**config.mk**
```make
export PLATFORM = asap7
export DESIGN_NAME = compare_set_unit_flat
export DESIGN_NICKNAME = d
export VERILOG_FILES = /design/src/rtl/compare_set_if.sv /design/src/rtl/compare_set_unit.sv /design/src/flat_wrapper.sv
export SDC_FILE = /design/constraint.sdc
export NUM_CORES = 1
export LEC_CHECK = 0
export ABC_CLOCK_PERIOD_IN_PS = 290
export BUFFER_PORTS_ARGS = -buffer_cell BUFx2_ASAP7_75t_R
export CORE_ASPECT_RATIO = 0.6
export CORE_MARGIN = 1
export CORE_UTILIZATION = 55
export CORNER = TC
export CTS_CLUSTER_SIZE = 30
export DETAILED_ROUTE_END_ITERATION = 10
export GPL_ROUTABILITY_DRIVEN = 0
export PLACE_DENSITY_LB_ADDON = 0.2
export SYNTH_ARGS = -nofsm -noshare
export SYNTH_HDL_FRONTEND = slang
export SYNTH_SLANG_ARGS = --single-unit
export TNS_END_PERCENT = 5
```
**constraint.sdc**
```tcl
# times in ps, capacitances in fF
create_clock -name clk -period 290 [get_ports clk]
set_input_delay 14.5 -clock clk [delete_from_list [all_inputs] [get_ports clk]]
set_output_delay 14.5 -clock clk [all_outputs]
set_load 5 [all_outputs]
```
**src/rtl/compare_set_if.sv**
```systemverilog
// Request/response bundle for compare_set_unit. The master drives the operands and start.
// The slave returns busy/done and the registered compare outcome.
interface compare_set_if #(
    parameter int WIDTH = 16
);
    logic             start;
    logic [1:0]       op;
    logic [WIDTH-1:0] x;
    logic [WIDTH-1:0] y;
    logic             busy;
    logic             done;
    logic             flag;
    logic [WIDTH-1:0] result;

    // Handshake: start is looked at only while busy=0 and is accepted on that clock edge.
    // done pulses for exactly one cycle when flag/result take a new value.
    modport master (output start, op, x, y, input busy, done, flag, result);
    modport slave  (input start, op, x, y, output busy, done, flag, result);
endinterface

```
**src/rtl/compare_set_unit.sv**
```systemverilog
// Multi-cycle comparator: examines CHUNK bits per clock, MSB chunk first, and registers a set-style flag.
// Signed orders reuse the unsigned chunk compare by flipping both sign bits when the operands are latched.
module compare_set_unit #(
    parameter int WIDTH = 16,
    parameter int CHUNK = 4,
    parameter int MASK  = 1
) (
    input logic          clk,
    input logic          rst,
    compare_set_if.slave bus
);
    localparam int N  = WIDTH / CHUNK;
    localparam int CW = $clog2(N + 1);
    localparam logic [WIDTH-1:0] SIGN_BIT = {1'b1, {(WIDTH-1){1'b0}}};

    typedef enum logic {IDLE = 1'b0, RUN = 1'b1} state_t;

    state_t           state, state_n;
    logic [WIDTH-1:0] xr, yr;
    logic [1:0]       opr;
    logic [CW-1:0]    cnt;
    logic             decided, lt, gt;
    logic             flag_q, done_q;
    logic [WIDTH-1:0] result_q;

    logic [CHUNK-1:0] xc, yc;
    logic             decided_n, lt_n, gt_n;
    logic             last, accept, flag_n;
    logic [WIDTH-1:0] sign_fix, result_n;

    always_comb begin
        state_n   = state;
        xc        = xr[WIDTH-1 -: CHUNK];
        yc        = yr[WIDTH-1 -: CHUNK];
        decided_n = decided;
        lt_n      = lt;
        gt_n      = gt;
        // The first differing chunk from the top settles the order for good.
        if (!decided && (xc != yc)) begin
            decided_n = 1'b1;
            lt_n      = (xc < yc);
            gt_n      = !(xc < yc);
        end
        last   = (state == RUN) && (cnt == CW'(1));
        accept = (state == IDLE) && bus.start;
        case (opr)
            2'b00, 2'b01: flag_n = lt_n;
            2'b10:        flag_n = !lt_n && !gt_n;
            default:      flag_n = !gt_n;
        endcase
        result_n = (MASK != 0) ? {WIDTH{flag_n}} : {{(WIDTH-1){1'b0}}, flag_n};
        sign_fix = ((bus.op == 2'b00) || (bus.op == 2'b11)) ? SIGN_BIT : '0;
        case (state)
            IDLE:    if (bus.start) state_n = RUN;
            RUN:     if (last) state_n = IDLE;
            default: state_n = IDLE;
        endcase
    end

    always_ff @(posedge clk) begin
        if (rst) state <= IDLE;
        else     state <= state_n;
    end

    always_ff @(posedge clk) begin
        if (rst) begin
            xr       <= '0;
            yr       <= '0;
            opr      <= '0;
            cnt      <= '0;
            decided  <= 1'b0;
            lt       <= 1'b0;
            gt       <= 1'b0;
            flag_q   <= 1'b0;
            result_q <= '0;
            done_q   <= 1'b0;
        end else begin
            done_q <= last;
            if (accept) begin
                xr      <= bus.x ^ sign_fix;
                yr      <= bus.y ^ sign_fix;
                opr     <= bus.op;
                cnt     <= CW'(N);
                decided <= 1'b0;
                lt      <= 1'b0;
                gt      <= 1'b0;
            end else if (state == RUN) begin
                xr      <= xr << CHUNK;
                yr      <= yr << CHUNK;
                cnt     <= cnt - CW'(1);
                decided <= decided_n;
                lt      <= lt_n;
                gt      <= gt_n;
                if (last) begin
                    flag_q   <= flag_n;
                    result_q <= result_n;
                end
            end
        end
    end

    assign bus.busy   = (state == RUN);
    assign bus.done   = done_q;
    assign bus.flag   = flag_q;
    assign bus.result = result_q;
endmodule

```
**src/flat_wrapper.sv**
```systemverilog
// flat-port wrapper written by rule: the top's interface ports become plain ports
module compare_set_unit_flat 
#(
    parameter int WIDTH = 16,
    parameter int CHUNK = 4,
    parameter int MASK  = 1
)
  (clk, rst, bus_start, bus_op, bus_x, bus_y, bus_busy, bus_done, bus_flag, bus_result);
  compare_set_if #(.WIDTH(WIDTH)) bus_i ();
  input logic clk;
  input logic rst;
  input wire logic [$bits(bus_i.start)-1:0] bus_start;
  input wire logic [$bits(bus_i.op)-1:0] bus_op;
  input wire logic [$bits(bus_i.x)-1:0] bus_x;
  input wire logic [$bits(bus_i.y)-1:0] bus_y;
  output wire logic [$bits(bus_i.busy)-1:0] bus_busy;
  output wire logic [$bits(bus_i.done)-1:0] bus_done;
  output wire logic [$bits(bus_i.flag)-1:0] bus_flag;
  output wire logic [$bits(bus_i.result)-1:0] bus_result;
  assign bus_i.start = bus_start;
  assign bus_i.op = bus_op;
  assign bus_i.x = bus_x;
  assign bus_i.y = bus_y;
  assign bus_busy = bus_i.busy;
  assign bus_done = bus_i.done;
  assign bus_flag = bus_i.flag;
  assign bus_result = bus_i.result;
  compare_set_unit #(.WIDTH(WIDTH), .CHUNK(CHUNK), .MASK(MASK)) u_core (.clk(clk), .rst(rst), .bus(bus_i));
endmodule
```
# ---- Yosys cells after proc, flatten, opt, wreduce, memory -nomap -nowiden
# Index checks and enable logic that the tools add are counted.
dict set report totals {
  register_bits 44
  input_bits 37
  output_inout_bits 19
  word_cells 52
}
dict set report op_classes {
  addsub 1
  magnitude_cmp 1
  n_eq_ne 5
  mux 13
  bitwise 4
  n_reduce_logical 16
}
# operator n
set op_table {}
lappend op_table {{16-bit 2-to-1 mux} 5}
lappend op_table {{16-bit bitwise XOR} 2}
lappend op_table {{3-bit 2-to-1 mux} 2}
lappend op_table {{2-bit equality test, second input constant} 2}
lappend op_table {{1-bit logical AND} 4}
lappend op_table {{1-bit zero test} 4}
lappend op_table {{2-bit zero test} 2}
lappend op_table {{4-bit < comparator} 1}
lappend op_table {{1-bit 2-to-1 mux} 4}
lappend op_table {{4-bit inequality test} 1}
lappend op_table {{1-bit one-hot mux with 2 select lines} 2}
lappend op_table {{2-bit OR reduction} 2}
lappend op_table {{3-bit by 1-bit equality test with 1-bit output, second input constant} 1}
lappend op_table {{3-bit AND reduction} 1}
lappend op_table {{3-bit by 1-bit subtractor with 3-bit output, second input constant} 1}
lappend op_table {{2-bit by 1-bit equality test with 1-bit output, second input constant} 1}
lappend op_table {{1-bit NOT} 2}
lappend op_table {{2-bit AND reduction} 1}
lappend op_table {{2-bit nonzero test} 1}
lappend op_table {{1-bit logical OR} 1}

# ---- Longest topological paths before layout
# Gate-level depths: netlist of run 1.
dict set report depth {
  ltp_word 6
  mapped_depth 6
}

# ---- Worst setup path after synthesis of run 1
# Ideal clock, no wire load.
dict set report synth_timing {
  path_type {reg2reg}
  start {reg u_core.xr[15]}
  end {reg, netlist name u_core.bus.result[0]}
  setup_time_ps 20.2
  arrival_ps 215.4
  slack_ps 54.4
  path_stages_with_launch 7
  path_buffers 0
  path_cell_list {DFFHQNx1 > XNOR2x1 > AND4x2 > OA21x2 > AO21x2 > AO21x1 > OA211x2}
}
dict set report synth_between {
  elab_chain_len 6
  elab_cells_between_ends 10
  cone_classes {1 x order compare; 1 x eq/ne; 3 x mux; 5 x reduce/logical}
}
# element line_no
set synth_lines {}
lappend synth_lines {{from (decl)} compare_set_unit.sv:19} ;# logic [WIDTH-1:0] xr, yr;
lappend synth_lines {{from (signal assigned)} compare_set_unit.sv:80} ;# xr <= bus.x ^ sign_fix;
lappend synth_lines {{from (signal assigned)} compare_set_unit.sv:88} ;# xr <= xr << CHUNK;
lappend synth_lines {{4-bit < comparator / 4-bit inequality test (equally long branches)} {compare_set_unit.sv:41, compare_set_unit.sv:42, compare_set_unit.sv:39}}
lappend synth_lines {{1-bit zero test / 1-bit logical AND (equally long branches)} {compare_set_unit.sv:42, compare_set_unit.sv:39}}
lappend synth_lines {{1-bit 2-to-1 mux} compare_set_unit.sv:39} ;# if (!decided && (xc != yc)) begin
lappend synth_lines {{1-bit zero test, on equally long branches} {compare_set_unit.sv:48, compare_set_unit.sv:49}}
lappend synth_lines {{1-bit logical AND} compare_set_unit.sv:48} ;# 2'b10: flag_n = !lt_n && !gt_n;
lappend synth_lines {{1-bit one-hot mux with 2 select lines *} compare_set_unit.sv:46} ;# case (opr)
# Every way passes the cells marked *; elsewhere a longest branch is shown, timed or not.
# A chain may end at the register's enable or synchronous reset.

# ---- Worst setup path after layout of run 1
dict set report layout_timing {
  start {reg u_core.state, in the netlist u_core.bus.busy}
  end {out bus_busy}
}
# element line_no
set layout_rtl {}
lappend layout_rtl {{from (decl)} compare_set_unit.sv:18} ;# state_t state, state_n;
lappend layout_rtl {{from (signal assigned)} compare_set_unit.sv:62} ;# else state <= state_n;
lappend layout_rtl {{to (decl)} flat_wrapper.sv:16} ;# output wire logic [$bits(bus_i.busy)-1:0] bus_busy;
# No word-level cell between the ends.

==> summary.txt, run 1 <==
Floorplanning
  – Initial Util: 0.5741
  – Die width: 11.79 um
  – Site Rows: 21
  – Die area: 92.85 um2
  – Top Ports: 56
  – Die Ht: 7.875 um
  – Core Box Area: 55.11 um2

Critical path
  – Crit end category: output port
  – Critical-path maximum fanout: 23
  – Arr. time, crit path: 255 ps
  – Setup crit start kind: register
  – Worst Reg-to-Reg Cells: 6
  – Worst Path Required: 276 ps
  – Crit path kind: reg2out

Pwr
  – Pwr dens: 10,820 mW/mm2
  – Leakage power: 31.21 nW
  – IR drop worst, VDD: 5.895 mV

Flow run
  – Max-Cap Viols: 0

Finish
  – Fin nets: 344
  – # fillers: 281
  – Share of layout cells above drive strength 1: 0.5617
  – Core Util, Final: 0.7169
  – Post-route cell area: 39.51 um2
  – Antenna Cells: 0
  – Area growth, synth to finish: 24.88%
  – Register area: 12.55 um2
  – Multi-input logic area: 16.23 um2

Yosys
  – Syn avg cell area: 0.1400 um2
  – Xor-xnor portion of the synthesized cell area: 0.04654
  – Main combinational cell family by area after synthesis: compound AO/OA/AOI/OAI gates
  – Top cells by area, synth: DFFHQNx1, OA211x2, AOI211x1
  – Area leader, netlist: DFFHQNx1
  – Netlist area before placement: 31.64 um2
  – Syn nets: 263
  – Mapped Cells: 226
  – Adder-Cell Fraction of Synth Area: 0
  – Part of the Yosys area used for sequential elements: 0.3963
  – Simple-gate share of the synthesized area: 0.1539
  – Synth cell types: 20
  – Top-area cell type share of the netlist area: 0.3963
  – Compound-Gate Fraction of Synth Area: 0.3124
  – Synth warn: 1
  – Flops & latches, synth: 43

Clocking
  – Clock root cell: BUFx2
  – TritonCTS clock tree: done
  – H-tree depth: 2
  – Clock sinks: 43
  – Worst-Skew Late Latency: 55 ps
  – CTS Buffer Depth: 2
  – Clock transition at path regs: 38 ps
  – Cts bufs inserted: 5

STA
  – Clock Skew: 5.188 ps
  – Final worst setup slack: 20.63 ps
  – Crit share post-route: 0.9289
  – Slew headroom: 0.6897
  – Fin crit period: 269.4 ps
  – Final setup vio count: 0
  – RSZ-0062 raised after global routing: no
  – Setup TNS: 0 ps
  – Max-slew violation count: 0
  – Final hold vios: 0
  – Tightest Pin Transition: 99.29 ps
  – Max Freq: 3712 MHz
  – Hold slack: 2.453 ps

Routing
  – Vias/cell: 6.543
  – Drt drc: 0
  – Overall routed net length: 590 um
  – Via count: 2,290
  – Routed WL per cell: 1.686 um
  – DRT Pass-1 Iters: 4
  – Initial DRC count: 100
  – Routed Antenna Nets: 0

Place
  – Post-DP HPWL: 411.4 um
  – Pre-CTS setup slack: 46.76 ps
  – DP Area: 35.17 um2
  – Port bufs: 55

Global route
  – First-pass GRT wire length: 959 um
  – Grt ovf: 0
  – Vias in the first global route: 2,122
  – Pin count of the biggest net entering global routing: 36
  – All-Layer GR Usage: 0.08138

Hold path
  – Hold Path Cell Cnt: 4
  – Worst hold path class: in2reg

Status
  – Status: finished clean
## final timing paths
check / start / endpoint / slack, ps
worst min-delay path: rst / u_core.cnt[0] / 2
worst min register to register: u_core.xr[7] / u_core.xr[11] / 53
worst max-delay path: u_core.bus.busy / bus_busy / 21
worst max register to register: u_core.yr[15] / u_core.bus.result[0] / 47
## layout by cell type, fill, tap and decap left out, types with 2 or more instances in the layout
cell type,count
OA21x2,7
BUFx3,5
XNOR2x2,7
OA211x2,36
AO21x1,2
AOI211x1,23
BUFx6f,2
BUFx10,3
OR3x1,3
AOI21x1,2
DFFHQNx1,42
BUFx2,102
NAND2x1,39
INVx1,14
XNOR2x1,2
NOR2x1,5
OAI22x1,2
AND2x2,5
## worst max-delay path, stage by stage, from the launching register on
cell and delay (ps):
DFFHQNx2 75, INVx1 34, BUFx4f 45, BUFx2 39
## cell families after synthesis
kind of cell | count (synthesis)
AOI/OAI and AO/OA | 74
and+or+nand+nor | 55
buffers and inverters | 45
DFF | 43
xor gates and xnor gates | 9
## power by group
part	internal, mW	switching, mW
logic	0.0572	0.0501
clock network	0.0608	0.0555
registers	0.192	0.0117
total	0.310	0.117
## per-stage QoR
step	total power, mW	instances
3_3_place_gp	0.3068	297
6_report	0.4276	350
4_1_cts	0.4250	338
5_1_grt	0.4391	350
3_5_place_dp	0.3074	297
2_1_floorplan	0.2905	226
## per-layer routing
metal  global-route usage  routed length (um)  vias to the layer above
M7                      0                   0                        -
M6                      0                   0                        0
M5                0.03283                  34                        0
M4                0.03196                  54                       40
M3                 0.1387                 253                      120
M2                 0.1991                 247                     1194
M1                      -                   -                      936
## registers in the layout, indices dropped and copies added, names as in the netlist
register           cells
u_core.bus.busy        1
u_core.bus.done        1
u_core.bus.result      1
u_core.cnt             3
u_core.decided         1
u_core.gt              1
u_core.lt              1
u_core.opr             2
u_core.xr             16
u_core.yr             16
## synthesized netlist by cell type
| cell | count |
|---|---|
| AND2x2 | 5 |
| AND3x1 | 1 |
| AND4x2 | 1 |
| AO21x1 | 2 |
| AO21x2 | 1 |
| AOI211x1 | 23 |
| AOI21x1 | 2 |
| BUFx2 | 31 |
| DFFHQNx1 | 43 |
| INVx1 | 14 |
| NAND2x1 | 39 |
| NOR2x1 | 5 |
| OA211x2 | 36 |
| OA21x2 | 7 |
| OA22x2 | 1 |
| OAI22x1 | 2 |
| OR3x1 | 3 |
| OR4x2 | 1 |
| XNOR2x1 | 2 |
| XNOR2x2 | 7 |
## cell type report
class                      instances  share of cell area
timing repair buffer             105              0.2004
sequential                        43              0.3177
inverter                          14             0.01550
clock buffer                       8             0.02472
tap                               42             0.03100
multi-input combinational        138              0.4107
## what timing repair did
item                                    4_1_cts  5_1_grt
gates resized for setup                       2        0
hold buffers                                 33        9
endpoints found under the hold margin        33        9
setup buffers                                 0        3
endpoints found under the setup margin        1        1
Power figures use the tool's default switching activity.
==> run 2: changes to the inputs <==
--- a/config.mk
+++ b/config.mk
@@ -6,15 +6,15 @@
 export NUM_CORES = 1
 export LEC_CHECK = 0
 export ABC_CLOCK_PERIOD_IN_PS = 290
-export BUFFER_PORTS_ARGS = -buffer_cell BUFx2_ASAP7_75t_R
 export CORE_ASPECT_RATIO = 0.6
 export CORE_MARGIN = 1
-export CORE_UTILIZATION = 55
+export CORE_UTILIZATION = 44
 export CORNER = TC
 export CTS_CLUSTER_SIZE = 30
 export DETAILED_ROUTE_END_ITERATION = 10
+export DONT_BUFFER_PORTS = 1
 export GPL_ROUTABILITY_DRIVEN = 0
-export PLACE_DENSITY_LB_ADDON = 0.2
+export PLACE_DENSITY = 0.72
 export SYNTH_ARGS = -nofsm -noshare
 export SYNTH_HDL_FRONTEND = slang
 export SYNTH_SLANG_ARGS = --single-unit
==> summary.txt, run 2 (synthesis results as in run 1) <==
STA
  – Max-slew violation count: 0 (unchanged)
  – Max Freq: 3634 MHz (-2.1%)
  – Fin crit period: 275.2 ps (+5.826 ps)
  – Hold slack: 1.837 ps (-0.6163 ps)
  – RSZ-0062 raised after global routing: no
  – Final hold vios: 0 (unchanged)
  – Slew headroom: 0.3270 (-0.3627)
  – Crit share post-route: 0.9489 (+0.02009)
  – Final setup vio count: 0 (unchanged)
  – Setup TNS: 0 ps (unchanged)
  – Clock Skew: 2.868 ps (-2.319 ps)
  – Tightest Pin Transition: 215.4 ps (+116.1 ps)
  – Final worst setup slack: 14.81 ps (-5.826 ps)

Floorplanning
  – Die Ht: 8.568 um (+8.8%)
  – Die width: 12.95 um (+9.8%)
  – Initial Util: 0.4476 (-0.1265)
  – Die area: 110.9 um2 (+19%)
  – Top Ports: 56 (unchanged)
  – Site Rows: 24 (+14%)
  – Core Box Area: 70.68 um2 (+28%)

Pwr
  – Leakage power: 28.32 nW (-9.3%)
  – Psw: 0.1148 mW (-2.2%)
  – Power Internal: 0.2928 mW (-5.6%)
  – Flop pwr share: 0.503 (+0.026)
  – Pwr dens: 10,990 mW/mm2 (+1.6%)
  – Clock share of power: 0.250 (-0.022)
  – IR drop worst, VDD: 4.484 mV (-24%)
  – Sw Ratio: 0.2816 (+0.007209)
  – Total power: 0.4076 mW (-4.7%)
  – Comb power frac: 0.246 (-0.005)

Finish
  – Antenna Cells: 0 (unchanged)
  – Largest regs: u_core.xr: 16 flops, u_core.yr: 16 flops, u_core.cnt: 3 flops
  – Most frequent cells in the layout: BUFx2, DFFHQNx1, NAND2x1
  – Share of layout cells above drive strength 1: 0.5109 (-0.05082)
  – Area growth, synth to finish: 17.19%
  – Commonest non-fill, non-tap cell in the layout: BUFx2
  – Layout Cells excl Fill: 324 (-7.4%)
  – # fillers: 336 (+20%)
  – Core Util, Final: 0.5245 (-0.1924)
  – Fin nets: 312 (-9.3%)
  – Post-route cell area: 37.08 um2 (-6.2%)

Global route
  – GRT busiest layer: M2
  – All-Layer GR Usage: 0.06376 (-0.01762)
  – Vias in the first global route: 2,072 (-2.4%)
  – Grt ovf: 0 (unchanged)
  – Pin count of the biggest net entering global routing: 50 (+39%)
  – GR Util M4: 0.02977 (-0.002187)
  – First-pass GRT wire length: 927 um (-3.3%)
  – M2 Track Usage GR: 0.1615 (-0.03760)
  – Grt M3 use: 0.1054 (-0.03329)

Hold path
  – Worst hold path class: in2reg

Clocking
  – H-tree depth: 2 (unchanged)
  – TritonCTS clock tree: done
  – Cts bufs inserted: 5 (unchanged)
  – Clock transition at path regs: 24 ps (-14 ps)
  – Worst-Skew Late Latency: 56 ps (about the same)
  – Clock root cell: BUFx4
  – Number of post-CTS setup repair buffers: 0 (unchanged)
  – Clock sinks: 43 (unchanged)
  – CTS Buffer Depth: 2 (unchanged)

Critical path
  – Critical-path maximum fanout: 17 (-26%)
  – Crit path kind: reg2out
  – Arr. time, crit path: 261 ps (+6 ps)
  – Setup crit start kind: register
  – Crit path cell chain: INVx1 > BUFx3
  – CP peak stage delay: 88 ps (+12 ps)
  – Top delay family on crit path: buffers and inverters
  – Crit end category: output port
  – Worst Path Required: 276 ps (about the same)
  – Crit-path slowest cell: DFFHQNx1
  – Buf+Inv Stages, Crit Path: 2 (-1)

Status
  – Status: finished clean

Place
  – Post-DP HPWL: 373.2 um (-9.3%)
  – Pre-CTS setup slack: 44.69 ps (-2.067 ps)
  – Cells after DPL: 248 (-16%)
  – DP Area: 31.30 um2 (-11%)
  – Port bufs: 0 (-100%)

Routing
  – Drt drc: 0 (unchanged)
  – Routed Antenna Nets: 0 (unchanged)
  – Overall routed net length: 560 um (-5.1%)
  – Routed WL per cell: 1.728 um (+2.5%)
  – Via count: 2,162 (-5.6%)
  – Vias/cell: 6.673 (+2.0%)
  – Initial DRC count: 57 (-43%)
  – DRT Pass-1 Iters: 4 (unchanged)

Flow run
  – Max-Cap Viols: 0 (unchanged)
run 2: cell count changes in the layout (fill, tap and decap cells not counted), sizes merged:
cell,change
BUF,-32
run 2: routing by layer:
metal  routed length [um]  vias to the layer above  part of all wire
M1                      -                      871                 -
M2                    240                     1126              0.43
M3                    235                      121              0.42
M4                     61                       44              0.11
M5                     22                        0             0.039
M6                      0                        0                 0
M7                      0                        -                 0
run 2: final timing paths:
path / from / to / slack (ps) / cells after the start
worst max register to register: u_core.xr[15] / u_core.bus.result[0] / 46 / 6
worst min-delay path: bus_x[11] / u_core.xr[11] / 2 / 4
worst max-delay path: u_core.bus.busy / bus_busy / 15 / 2
worst min register to register: u_core.xr[4] / u_core.xr[8] / 56 / 1
run 2: cell type report:
cell class                 count  area (um2)  share of cell area
multi-input combinational    138       16.23              0.4377
timing repair buffer          73       5.453              0.1471
inverter                      14      0.6415             0.01730
sequential                    43       12.54              0.3382
clock buffer                   8      0.8165             0.02202
tap                           48       1.400             0.03775
run 2: worst register-to-register path: stages, from the launching register on:
cell	delay (ps)
DFFHQNx1	70
XNOR2x1	33
AND4x2	42
OA21x2	24
AO21x2	20
AO21x1	20
OA211x2	25
run 2: power by group through the flow:
stage          logic [mW]  clock network (mW)  registers [mW]
3_3_place_gp       0.0764                   0           0.212
3_5_place_dp       0.0767                   0           0.212
6_report            0.100               0.102           0.205
5_1_grt             0.105               0.107           0.206
4_1_cts             0.100               0.103           0.205
2_1_floorplan      0.0811                   0           0.209
run 2: timing repair:
item	4_1_cts	5_1_grt
hold endpoints to repair	41	0
resized for setup	0	0
hold buffers	68	0
